<file path="config.mk">
export PLATFORM = asap7
export DESIGN_NAME = me_block_scheduler
export DESIGN_NICKNAME = d
export VERILOG_FILES = /design/src/rtl/me_block_scheduler.sv
export SDC_FILE = /design/constraint.sdc
export NUM_CORES = 1
export LEC_CHECK = 0
export ABC_AREA = 1
export BUFFER_PORTS_ARGS = -buffer_cell BUFx2_ASAP7_75t_R
export CAP_MARGIN = 20
export CELL_PAD_IN_SITES_DETAIL_PLACEMENT = 0
export CELL_PAD_IN_SITES_GLOBAL_PLACEMENT = 1
export CORE_ASPECT_RATIO = 1.4
export CORE_MARGIN = 2.5
export CORE_UTILIZATION = 45
export CORNER = WC
export DETAILED_ROUTE_END_ITERATION = 16
export PLACE_DENSITY = 0.9
export SETUP_SLACK_MARGIN = 20.0
export SLEW_MARGIN = 30
export SYNTH_ARGS = -nofsm -noshare
export SYNTH_HDL_FRONTEND = slang
export SYNTH_SLANG_ARGS = --single-unit
</file>
<file path="constraint.sdc">
# times in ps, capacitances in fF
create_clock -name clock -period 560 [get_ports clock]
set_clock_uncertainty 10 [all_clocks]
set_input_delay 112 -clock clock [delete_from_list [all_inputs] [get_ports clock]]
set_output_delay 112 -clock clock [all_outputs]
set_load 0.5 [all_outputs]
</file>
<file path="src/rtl/me_block_scheduler.sv">
// Frame-level sequencer for the motion-estimator core. Walks the core through
// NUM_BLOCKS macroblock searches. Each result goes out on a valid/ready stream,
// and the block keeps a running frame-minimum distance.
module me_block_scheduler #(
   parameter int unsigned NUM_BLOCKS       = 16,
   parameter int unsigned IDX_W            = 4,
   parameter int unsigned START_LOW_CYCLES = 2,
   parameter int unsigned TIMEOUT_CYCLES   = 5000
) (
   input  logic              clock,
   input  logic              reset,
   input  logic              go,
   output logic              me_start,
   input  logic              me_completed,
   input  logic [7:0]        me_best_dist,
   input  logic [3:0]        me_motion_x,
   input  logic [3:0]        me_motion_y,
   output logic [IDX_W-1:0]  block_idx,
   output logic              res_valid,
   input  logic              res_ready,
   output logic [16+IDX_W:0] res_data,
   output logic              busy,
   output logic              done,
   output logic              timeout_err,
   output logic [7:0]        frame_min_dist,
   output logic [IDX_W-1:0]  frame_min_idx,
   output logic              frame_min_vld
);

   // One counter serves both the start-low gap and the run timeout.
   localparam int unsigned CNT_MAX = (TIMEOUT_CYCLES > START_LOW_CYCLES) ?
                                     TIMEOUT_CYCLES : START_LOW_CYCLES;
   localparam int unsigned CNT_W   = $clog2(CNT_MAX + 1);

   localparam logic [CNT_W-1:0] PRE_LAST = CNT_W'(START_LOW_CYCLES - 1);
   localparam logic [CNT_W-1:0] TO_LAST  = CNT_W'(TIMEOUT_CYCLES - 1);
   localparam logic [IDX_W-1:0] LAST_IDX = IDX_W'(NUM_BLOCKS - 1);

   typedef enum logic [2:0] {
      StIdle,
      StPre,
      StRun,
      StEmit,
      StDone
   } state_t;

   state_t           state;
   logic [CNT_W-1:0] cnt;
   logic             res_err;
   logic [7:0]       res_dist;

   // Fields of the held result, used for the frame-minimum update at handshake.
   assign res_err  = res_data[16+IDX_W];
   assign res_dist = res_data[15:8];

   // Sequencer FSM; every output is registered here.
   always_ff @(posedge clock) begin
      if (reset) begin
         state          <= StIdle;
         cnt            <= '0;
         me_start       <= 1'b0;
         block_idx      <= '0;
         res_valid      <= 1'b0;
         res_data       <= '0;
         busy           <= 1'b0;
         done           <= 1'b0;
         timeout_err    <= 1'b0;
         frame_min_dist <= 8'hFF;
         frame_min_idx  <= '0;
         frame_min_vld  <= 1'b0;
      end else begin
         done <= 1'b0;
         unique case (state)
            StIdle: begin
               if (go) begin
                  state          <= StPre;
                  cnt            <= '0;
                  block_idx      <= '0;
                  timeout_err    <= 1'b0;
                  frame_min_dist <= 8'hFF;
                  frame_min_idx  <= '0;
                  frame_min_vld  <= 1'b0;
                  busy           <= 1'b1;
               end
            end
            StPre: begin
               if (cnt == PRE_LAST) begin
                  state    <= StRun;
                  cnt      <= '0;
                  me_start <= 1'b1;
               end else begin
                  cnt <= cnt + 1'b1;
               end
            end
            StRun: begin
               // Completed in run cycle 0 is left over from the previous block.
               if (cnt != '0 && me_completed) begin
                  res_data  <= {1'b0, block_idx, me_best_dist, me_motion_x, me_motion_y};
                  res_valid <= 1'b1;
                  state     <= StEmit;
               end else if (cnt == TO_LAST) begin
                  res_data    <= {1'b1, block_idx, 8'hFF, 4'h0, 4'h0};
                  timeout_err <= 1'b1;
                  res_valid   <= 1'b1;
                  state       <= StEmit;
               end else begin
                  cnt <= cnt + 1'b1;
               end
            end
            StEmit: begin
               if (res_ready) begin
                  res_valid <= 1'b0;
                  me_start  <= 1'b0;
                  cnt       <= '0;
                  // Strict compare so a tie keeps the earlier block.
                  if (!res_err && (!frame_min_vld || res_dist < frame_min_dist)) begin
                     frame_min_dist <= res_dist;
                     frame_min_idx  <= block_idx;
                     frame_min_vld  <= 1'b1;
                  end
                  if (block_idx == LAST_IDX) begin
                     state <= StDone;
                     done  <= 1'b1;
                     busy  <= 1'b0;
                  end else begin
                     block_idx <= block_idx + 1'b1;
                     state     <= StPre;
                  end
               end
            end
            StDone: begin
               state <= StIdle;
            end
            default: begin
               state <= StIdle;
            end
         endcase
      end
   end

endmodule
</file>
==> Word level (Yosys, flattened, before mapping) <==
Index checks and enable logic that the tools add are counted.
{ "totals": {"register_bits": 59, "inputBits": 21, "out_inout_bits": 43, "wordCells": 99} }
{ "op_classes": {"addsub": 2, "order_cmp": 1, "eq_ne": 16, "muxes": 43, "n_bitwise": 2, "n_reduce_logical": 23} }
{ "ops": {"columns": ["op", "count"], "rows": [
  ["$mux W13", 5],
  ["$pmux W13 S4", 1],
  ["$mux W21", 2],
  ["$mux W8", 3],
  ["$mux W4", 5],
  ["$reduce_and A4 Y1", 5],
  ["$mux W3", 6],
  ["$ne A2 B2 Y1 const B", 9],
  ["$pmux W4 S2", 2],
  ["$pmux W8 S2", 1],
  ["$add A13 B1 Y13 const B", 1],
  ["$eq A13 B1 Y1 const B", 1],
  ["$eq A13 B13 Y1 const B", 1],
  ["$reduce_bool A13 Y1", 1],
  ["$mux W1", 12],
  ["$pmux W3 S4", 1],
  ["$pmux W1 S2", 5],
  ["$reduce_bool A2 Y1", 5],
  ["$lt A8 B8 Y1", 1],
  ["$eq A3 B2 Y1 const B", 2],
  ["$reduce_and A3 Y1", 2],
  ["$reduce_and A5 Y1", 1],
  ["$add A4 B1 Y4 const B", 1],
  ["$eq A4 B4 Y1 const B", 1],
  ["10 further kinds", 13]
]} }

==> Longest topological paths before layout <==
Gate-level depths: netlist (run 1).
{ "depth": {"word_depth": 6, "ltp_mapped": 12, "ltp_nobuf": 12} }

==> Least setup slack after synthesis (run 1) <==
OpenSTA, ideal clock, no wires.
{ "synth_path": {"path_type": "register to register", "from": "register state[2]", "to": "register res_data[9]", "setup_ps": 28.5, "arrival_time_ps": 422.5, "t_required_ps": 521.5, "slack_ps": 99.0, "path_stages_with_launch": 8, "n_path_buf": 0, "period_less_slack_ps": 461.0, "path_cell_list": "DFFHQNx1 NAND2x1 NOR2x1 INVx1 NOR2x1 INVx1 OA21x2 OA21x2"} }
{ "synth_between": {"elab_chain_len": 2} }
{ "synth_rtl": {"columns": ["item", "line", "rtl"], "rows": [
  ["start, declared", "47", "state_t state;"],
  ["start signal, assigned", "59", "state <= StIdle;"],
  ["start signal, assigned", "76", "state <= StPre;"],
  ["start signal, assigned", "88", "state <= StRun;"],
  ["$eq A3 B2 Y1", "73", "unique case (state)"],
  ["$reduce_and A2 Y1 (no line)", null, null],
  ["end signal, assigned", "98", "res_data <= {1'b0, block_idx, me_best_dist, me_motion_x, me_motion_y};"],
  ["end signal, assigned", "102", "res_data <= {1'b1, block_idx, 8'hFF, 4'h0, 4'h0};"],
  ["end, declared", "21", "output logic [16+IDX_W:0] res_data,"]
]} }
No other way between the ends.
A chain may end at the register's enable or synchronous reset.

==> Worst setup path in the final report (run 1) <==
{ "layout_path": {"from": "register state[2]", "to": "register cnt[10]"} }
{ "layout_between": {"elab_chain_len": 3, "word_cells_on_any_way": 11, "cone_classes": "eq/ne (7); mux (1); reduce/logical (3)"} }
{ "layout_rtl": {"columns": ["item", "line", "rtl"], "rows": [
  ["$eq A3 B2 Y1 (tied with other cells)", "73", null],
  ["$reduce_bool A4 Y1 (no line) or $ne A2 B2 Y1 (tied branches)", null, null],
  ["$reduce_and A5 Y1 (no line)", null, null],
  ["end signal, assigned", "92", "cnt <= cnt + 1'b1;"],
  ["end signal, assigned", "107", "cnt <= cnt + 1'b1;"],
  ["end, declared", "48", "logic [CNT_W-1:0] cnt;"]
]} }
Parallel ways exist; a longest one is shown, timed or not.

==> results of run 1 <==
## registers in the layout, summed over array words and instances, names as in the netlist
signal          cells
res_data           21
cnt                13
frame_min_dist      8
block_idx           4
frame_min_idx       4
state               3
busy                1
done                1
frame_min_vld       1
me_start            1
res_valid           1
timeout_err         1
## cell usage after synthesis (4+ instances only)
master / count
AO22x1: 8
NOR2x1: 34
AND2x2: 21
AOI21x1: 47
OAI21x1: 16
NAND2x2: 8
BUFx2: 12
OR3x1: 4
INVx2: 12
DFFHQNx1: 59
AO21x1: 9
XOR2x2: 10
OA21x2: 29
AND3x1: 11
NAND2x1: 67
NAND3x1: 10
XNOR2x2: 4
NOR3x1: 6
INVx1: 65
## metal layers
| layer | share of wire | vias up |
|---|---|---|
| M5 | 0.047 | 0 |
| M1 | - | 1553 |
| M2 | 0.38 | 1981 |
| M3 | 0.51 | 151 |
| M7 | 0 | - |
| M6 | 0 | 0 |
| M4 | 0.065 | 47 |
## power groups by stage
stage | combinational (µW) | sequential, µW | clock (µW)
after global placement | 177 | 142 | 0
after global routing | 191 | 140 | 65.9
after detailed placement | 182 | 143 | 0
final | 180 | 139 | 61.4
after floorplan | 158 | 140 | 0
after CTS | 183 | 139 | 62.6
## per-stage QoR
stage | instances | power [µW] | hold WS [ps] | area [µm²] | setup slack, ps
floorplan | 450 | 297.1 | 65.41 | 53.96 | 99.04
global placement | 599 | 319.1 | 68.34 | 60.42 | 56.53
detailed placement | 601 | 325.1 | 68.59 | 60.65 | 47.01
CTS | 614 | 384.3 | 48.39 | 61.91 | 45.57
global route | 614 | 396.8 | 45.52 | 61.91 | 23.86
finish | 614 | 380.4 | 51.45 | 61.91 | 41.12
## cell type report
type	count	share of cell area
clock buffer	13	0.02025
timing repair buffer	74	0.09020
inverter	79	0.05982
multi-input combinational	295	0.5075
sequential	59	0.2779
tap	94	0.04428
## worst max path at each step
stage | to | slack (ps) | cells after the start
finish | cnt[10] | 41 | 11
detailed placement | cnt[10] | 47 | 11
floorplan | res_data[9] | 99 | 7
global route | cnt[10] | 24 | 11
global placement | frame_min_dist[2] | 57 | 9
CTS | cnt[10] | 46 | 11
## cell families after synthesis
| logic type | Yosys count | share of synthesized area |
|---|---|---|
| AO/OA/AOI/OAI | 111 | 0.2299 |
| flip-flops | 59 | 0.3188 |
| buffers and inverters | 96 | 0.09889 |
| AND/OR/NAND/NOR | 170 | 0.3107 |
| XOR/XNOR | 14 | 0.04161 |
==> flow_metrics.tcl, run 1 <==
set metrics [dict create \
    status "completed" \
    layout-drive-gt1-share 0.3442 \
    start_kind "flip-flop" \
    layout.nets 539 \
    m4_length_um 73 \
    rows 47 \
    viasPerCell 6.078 \
    hold_viol 0 \
    synth.area.top_cells "DFFHQNx1 32%, NAND2x1 11%, AOI21x1 10%, NOR2x1 5.5%, OA21x2 5.5%" \
    syn_nets 471 \
    setup_violations 0 \
    cp_common_cell "NOR2x2" \
    dieHeight_um 17.96 \
    rsz0062_at_grt "false" \
    synth_area_per_cell_um2 0.1199 \
    path_delay_family "simple AND/OR/NAND/NOR gates" \
    wl_m2_um 426 \
    power_leakage_uw 0.7725 \
    drt-initial-drc-count 41 \
    clk_pin_slew_ps 27 \
    ios 64 \
    yosysTopAreaCell "DFFHQNx1" \
    io_buffers 63 \
    max-vdd-ir-drop_uv 2009 \
    die_area_um2 255.9 \
    cp_num_buf_inv 3 \
    cts-resized-gates 0 \
    comb_power_share 0.474 \
    hold_end "done" \
    p_sw_frac 0.4105 \
    synth_area_um2 53.96 \
    htreeDepth 3 \
    cpPeakStageDelay_ps 108 \
    hp-class "in2reg" \
    clock_path_buffers 2 \
    relSlewSlack 0.4061 \
    final_common_cell "BUFx2" \
    timing.rr.start "state[2]" \
    cts_post_setup_buffers_inserted 0 \
    switchingPower_uw 156.2 \
    crit_start "state[2]" \
    finish.utilization 0.5314 \
    diodes 0 \
    place_congestion 0.5225 \
    ys_ff_latch 59 \
    grt_pass1_wl_mm 1.785 \
    synth_cell_type_count 32 \
    seqCellArea_um2 17.20 \
    crit_chain "INVx2, NOR2x2, NAND2x2, NOR2x2, INVx1, NAND2x1, NOR2x1, INVx2, NOR2x2, AOI21x1, NOR3x1" \
    tightestPinTransition_ps 190.1 \
    core_area_um2 116.5 \
    yosysTopAreaCellShare 0.3188 \
    synthArstFlopShare 0 \
    period_needed_ps 518.9 \
    intPower_uw 223.5 \
    grt-ovfl-total 0 \
    grt_start_max_net_pins 30 \
    n_fill_cell 656 \
    grtUsageTotal 0.05384 \
    dpl.hpwl_um 912.3 \
    arrival_ps 574 \
    cp-end-kind "flip-flop" \
    finalMaxSlewViolations 0 \
    clock_sinks 59 \
    worstRegToRegCells 11 \
    first_pass_iters 2 \
    die-width_um 14.25 \
    insertion_delay_ps 88 \
    cts_tree "done" \
    p_clk_frac 0.161 \
    synth_top_flop_cell "DFFHQNx1" \
    cp_data_required_time_ps 615 \
    crit_type "reg2reg" \
    cts-buffers-inserted 9 \
    wl_per_cell_um 1.834 \
    power.density_nw_per_um2 6145 \
    grtUsagem3 0.1153 \
    fmaxAchievable_mhz 1927 \
    cp_max_fo 13 \
    yosysWarningCount 1 \
    multiInputGateArea_um2 31.42 \
    seqPwrFrac 0.365 \
    timing.final.crit_share 0.9266 \
    cts_hold_buffers 0 \
    grt_pass1_vias 3670 \
    cpMaxStageDelayCell "DFFHQNx1" \
    drv_cap 0 \
    cts_root_buf "BUFx4" \
    seq_area_frac_synth 0.3188 \
    dr_wl_m3_um 572 \
    use_m2 0.1062 \
    worstReg2RegEnd "cnt[10]" \
    use_m4 0.01752 \
    worstHoldStart "res_ready" \
    holdPathStages 2 \
    rrSetupSlack_ps 41 \
    setup_tns_ps 0 \
    final_cell_mix "72 x BUFx2, 67 x NAND2x1, 65 x INVx1" \
    grt-busiest-layer "M3" \
    antenna_left 0 \
    wirelength_mm 1.126 \
    syn-instance-count 450 \
    start_util 0.4632 \
    vias 3732 \
    drc 0 \
    syn_to_final_growth_pct 14.72 \
]
(Power assumes the default switching activity.)
==> run 2: changes to the inputs <==
Settings changed: CORE_UTILIZATION 45 to 48, PLACE_DENSITY 0.9 to 0.95.
Clock period 560 ps to 635 ps, I/O delays scaled along.
==> flow_metrics.tcl, run 2 (same netlist as run 1, synthesis figures left out) <==
set metrics [dict create \
    status "completed" \
    place_congestion 0.5194 \
    final_cell_mix "68 x BUFx2, 67 x NAND2x1, 65 x INVx1" \
    hp-class "in2reg" \
    grt-ovfl-total 0 \
    viasPerCell 6.151 \
    cp_data_required_time_ps 694 \
    tightestPinTransition_ps 194.4 \
    layout.nets 534 \
    dp_cells 592 \
    fin_cells 608 \
    cts-resized-gates 0 \
    die_area_um2 244.9 \
    timing.final.crit_share 0.8375 \
    io_buffers 63 \
    grt_pass1_vias 3695 \
    insertion_delay_ps 90 \
    m4_length_um 84 \
    clk_pin_slew_ps 29 \
    core_area_um2 108.3 \
    largest_reg_flops 21 \
    dieHeight_um 17.54 \
    fmaxAchievable_mhz 1880 \
    setup_violations 0 \
    antenna_left 0 \
    top_register "res_data" \
    drt-initial-drc-count 55 \
    htreeDepth 3 \
    dr_wl_m3_um 564 \
    die-width_um 13.96 \
    pre_cts_slack_ps 106.9 \
    max-vdd-ir-drop_uv 1753 \
    relSlewSlack 0.3924 \
    cts-buffers-inserted 9 \
    period_needed_ps 531.8 \
    crit_type "reg2reg" \
    cts_hold_buffers 0 \
    start_kind "flip-flop" \
    setup_tns_ps 0 \
    finalWorstSetupSlack_ps 103.2 \
    start_util 0.4985 \
    diodes 0 \
    grt_start_max_net_pins 30 \
    first_pass_iters 2 \
    cp_max_fo 12 \
    rsz0062_at_grt "false" \
    grt_pass1_wl_mm 1.770 \
    clock_path_buffers 2 \
    rows 45 \
    arrival_ps 591 \
    syn_to_final_growth_pct 14.56 \
    vias 3740 \
    clock_sinks 59 \
    cts_tree "done" \
    final_common_cell "BUFx2" \
    ios 64 \
    top_regs "res_data x21, cnt x13, frame_min_dist x8" \
    layout-drive-gt1-share 0.3417 \
    drv_cap 0 \
    wl_per_cell_um 1.826 \
    drc 0 \
    wl_m2_um 404 \
    hold_viol 0 \
    power.density_nw_per_um2 5583 \
    finalMaxSlewViolations 0 \
    cts_post_setup_buffers_inserted 0 \
    dpl.hpwl_um 896.4 \
    wirelength_mm 1.110 \
    cts_root_buf "BUFx4" \
    grtUsageTotal 0.05634 \
    power_leakage_uw 0.7716 \
    cp-end-kind "flip-flop" \
]
## run 2: cell count changes in the layout (fill, tap and decap cells not counted), sizes merged
| cell | change |
|---|---|
| BUF | -2 |
## run 2: per-layer routing
layer	GRT usage	vias up
M1	-	1546
M2	0.1079	1987
M3	0.1202	156
M4	0.02303	49
M5	0.02084	2
M6	0	0
M7	0	-
## run 2: layout make-up
cell class,instances,area (µm²)
multi-input combinational,295,31.42
inverter,79,3.703
tap,90,2.624
timing repair buffer,69,5.132
sequential,59,17.20
clock buffer,16,1.735
fill,603,46.44
## run 2: path summary, 6_finish.rpt
check	start	endpoint	slack (ps)	cells after the start
max	state[2]	frame_min_dist[1]	103	8
max reg2reg	state[2]	frame_min_dist[1]	103	8
min	res_ready	done	62	2
min reg2reg	res_valid	res_valid	69	1
## run 2: worst max-delay path, stage by stage, from the launching register on
cell and delay, ps:
DFFHQNx1 108, NAND2x1 56, NOR2x1 41, AND2x2 44
NOR2x1 28, OAI21x1 44, AOI21x1 106, AOI21x1 46
NAND2x2 24
## run 2: power breakdown
group,total [µW],internal [µW],leakage (µW),switching (µW)
logic,156,60.7,0.587,94.6
clock network,67.0,36.2,0.0285,30.8
registers,122,108,0.156,14.3
total,345,205,0.772,140
## run 2: stage by stage
| step | hold slack [ps] | utilization | power, µW | instance area (µm²) |
|---|---|---|---|---|
| after floorplan | 65.41 | - | 262.1 | 53.96 |
| after global placement | 68.12 | 0.5529 | 277.4 | 59.85 |
| after detailed placement | 68.47 | 0.5550 | 282.7 | 60.08 |
| after CTS | 58.71 | 0.5710 | 347.8 | 61.82 |
| after global routing | 55.39 | 0.5710 | 359.5 | 61.82 |
| final | 62.35 | 0.5710 | 345.2 | 61.82 |
==> run 3: changes to the inputs <==
Settings changed: CORE_UTILIZATION 48 to 45, PLACE_DENSITY 0.95 to 0.9.
Clock period 635 ps to 520 ps, I/O delays scaled along.
==> flow_metrics.tcl, run 3 (same netlist as run 1, synthesis figures left out) <==
set metrics [dict create \
    dieHeight_um 17.96 \
    grt_start_max_net_pins 30 \
    layout-drive-gt1-share 0.3480 \
    clk_pin_slew_ps 28 \
    setup_violations 0 \
    ios 64 \
    io_buffers 63 \
    n_fill_cell 654 \
    wl_per_cell_um 1.794 \
    top_regs "res_data x21, cnt x13, frame_min_dist x8" \
    dpl.hpwl_um 887.7 \
    viasPerCell 6.109 \
    cts_hold_buffers 0 \
    grt-ovfl-total 0 \
    cp_max_fo 13 \
    p_clk_frac 0.185 \
    cts-resized-gates 0 \
    syn_to_final_growth_pct 15.21 \
    final_common_cell "BUFx2" \
    drv_cap 0 \
    power_leakage_uw 0.7773 \
    tightestPinTransition_ps 194.5 \
    grtUsageTotal 0.05327 \
    cp_data_required_time_ps 574 \
    first_pass_iters 2 \
    place_congestion 0.5191 \
    final_cell_mix "73 x BUFx2, 67 x NAND2x1, 65 x INVx1" \
    cts_root_buf "BUFx4" \
    cts_tree "done" \
    max-vdd-ir-drop_uv 2518 \
    hold_viol 0 \
    period_needed_ps 486.1 \
    setup_tns_ps 0 \
    switchingPower_uw 170.7 \
    grt_pass1_vias 3660 \
    clock_path_buffers 2 \
    cts_post_setup_buffers_inserted 0 \
    start_kind "flip-flop" \
    vias 3769 \
    timing.final.crit_share 0.9349 \
    cts-buffers-inserted 9 \
    antenna_left 0 \
    fmaxAchievable_mhz 2057 \
    status "completed" \
    drc 0 \
    rows 47 \
    cpMaxStageDelayCell "DFFHQNx1" \
    insertion_delay_ps 89 \
    finish.utilization 0.5337 \
    dr_wl_m3_um 561 \
    seqPwrFrac 0.356 \
    rsz0062_at_grt "true" \
    layout.nets 539 \
    m4_length_um 87 \
    die-width_um 14.25 \
    intPower_uw 246.7 \
    p_sw_frac 0.4082 \
    relSlewSlack 0.3923 \
    diodes 0 \
    htreeDepth 3 \
    arrival_ps 540 \
    worstRegToRegCells 11 \
    hp-class "in2reg" \
    start_util 0.4632 \
    finalMaxSlewViolations 0 \
    cp.depth 11 \
    drt-initial-drc-count 51 \
    holdPathStages 2 \
    clock_sinks 59 \
    grt_pass1_wl_mm 1.780 \
    p_total_uw 418.1 \
    cp-end-kind "flip-flop" \
    hold_slack_ps 42.42 \
    cp_num_buf_inv 3 \
    top_register "res_data" \
    comb_power_share 0.459 \
    crit_type "reg2reg" \
    cpPeakStageDelay_ps 108 \
    path_delay_family "simple AND/OR/NAND/NOR gates" \
    wirelength_mm 1.107 \
    power.density_nw_per_um2 6726 \
    crit_chain "INVx2, NOR2x2, NAND2x2, NOR2x2, INVx1, NAND2x1, NOR2x1, INVx2, NOR2x2, AOI21x1, NOR3x1" \
    core_area_um2 116.5 \
    pre_cts_slack_ps 34.49 \
    cp_common_cell "NOR2x2" \
    largest_reg_flops 21 \
    finalWorstSetupSlack_ps 33.88 \
    wl_m2_um 404 \
    die_area_um2 255.9 \
]
[run 3: changes by cell type in the layout (fill, tap and decap cells not counted), sizes merged]
cell	change
BUF	+4
INV	+1
[run 3: power groups by stage]
stage	Clock [µW]	Combinational (µW)	Sequential (µW)
3_5_place_dp	0	193	153
5_1_grt	81.5	203	150
6_report	77.3	192	149
4_1_cts	77.9	193	149
2_1_floorplan	0	170	150
3_3_place_gp	0	191	153
[run 3: worst reg2reg max path, stage by stage, from the launching register on]
cell and delay (ps):
DFFHQNx1 108, INVx2 28, NOR2x2 26, NAND2x2 31, NOR2x2 22, INVx1 21, NAND2x1 22, NOR2x1 37
INVx2 28, NOR2x2 64, AOI21x1 42, NOR3x1 25
[run 3: stage by stage]
step / area [µm²] / cells
6_report: 62.17 / 617
5_1_grt: 62.17 / 617
4_1_cts: 62.14 / 617
3_5_place_dp: 60.54 / 601
3_3_place_gp: 60.54 / 601
2_1_floorplan: 53.96 / 450
[run 3: per-layer routing]
layer  up-vias  GRT usage  share of wire
M4          53    0.01903          0.079
M1        1556          -              -
M2        1979     0.1063           0.36
M7           -          0              0
M5           0    0.01921          0.048
M3         181     0.1127           0.51
M6           0          0              0
[run 3: path summary, 6_finish.rpt]
check / startpoint / end / slack, ps
min: res_ready / done / 42
min reg2reg: res_valid / res_valid / 69
max reg2reg: state[2] / cnt[10] / 34
max: state[2] / cnt[10] / 34
[run 3: area by class of cell]
class / instances / area (µm²) / area share
inverter: 79 / 3.703 / 0.05957
clock inverter: 1 / 0.07290 / 0.001173
tap: 94 / 2.741 / 0.04409
multi-input combinational: 295 / 31.42 / 0.5054
timing repair buffer: 74 / 5.497 / 0.08841
clock buffer: 15 / 1.531 / 0.02462
sequential: 59 / 17.20 / 0.2767
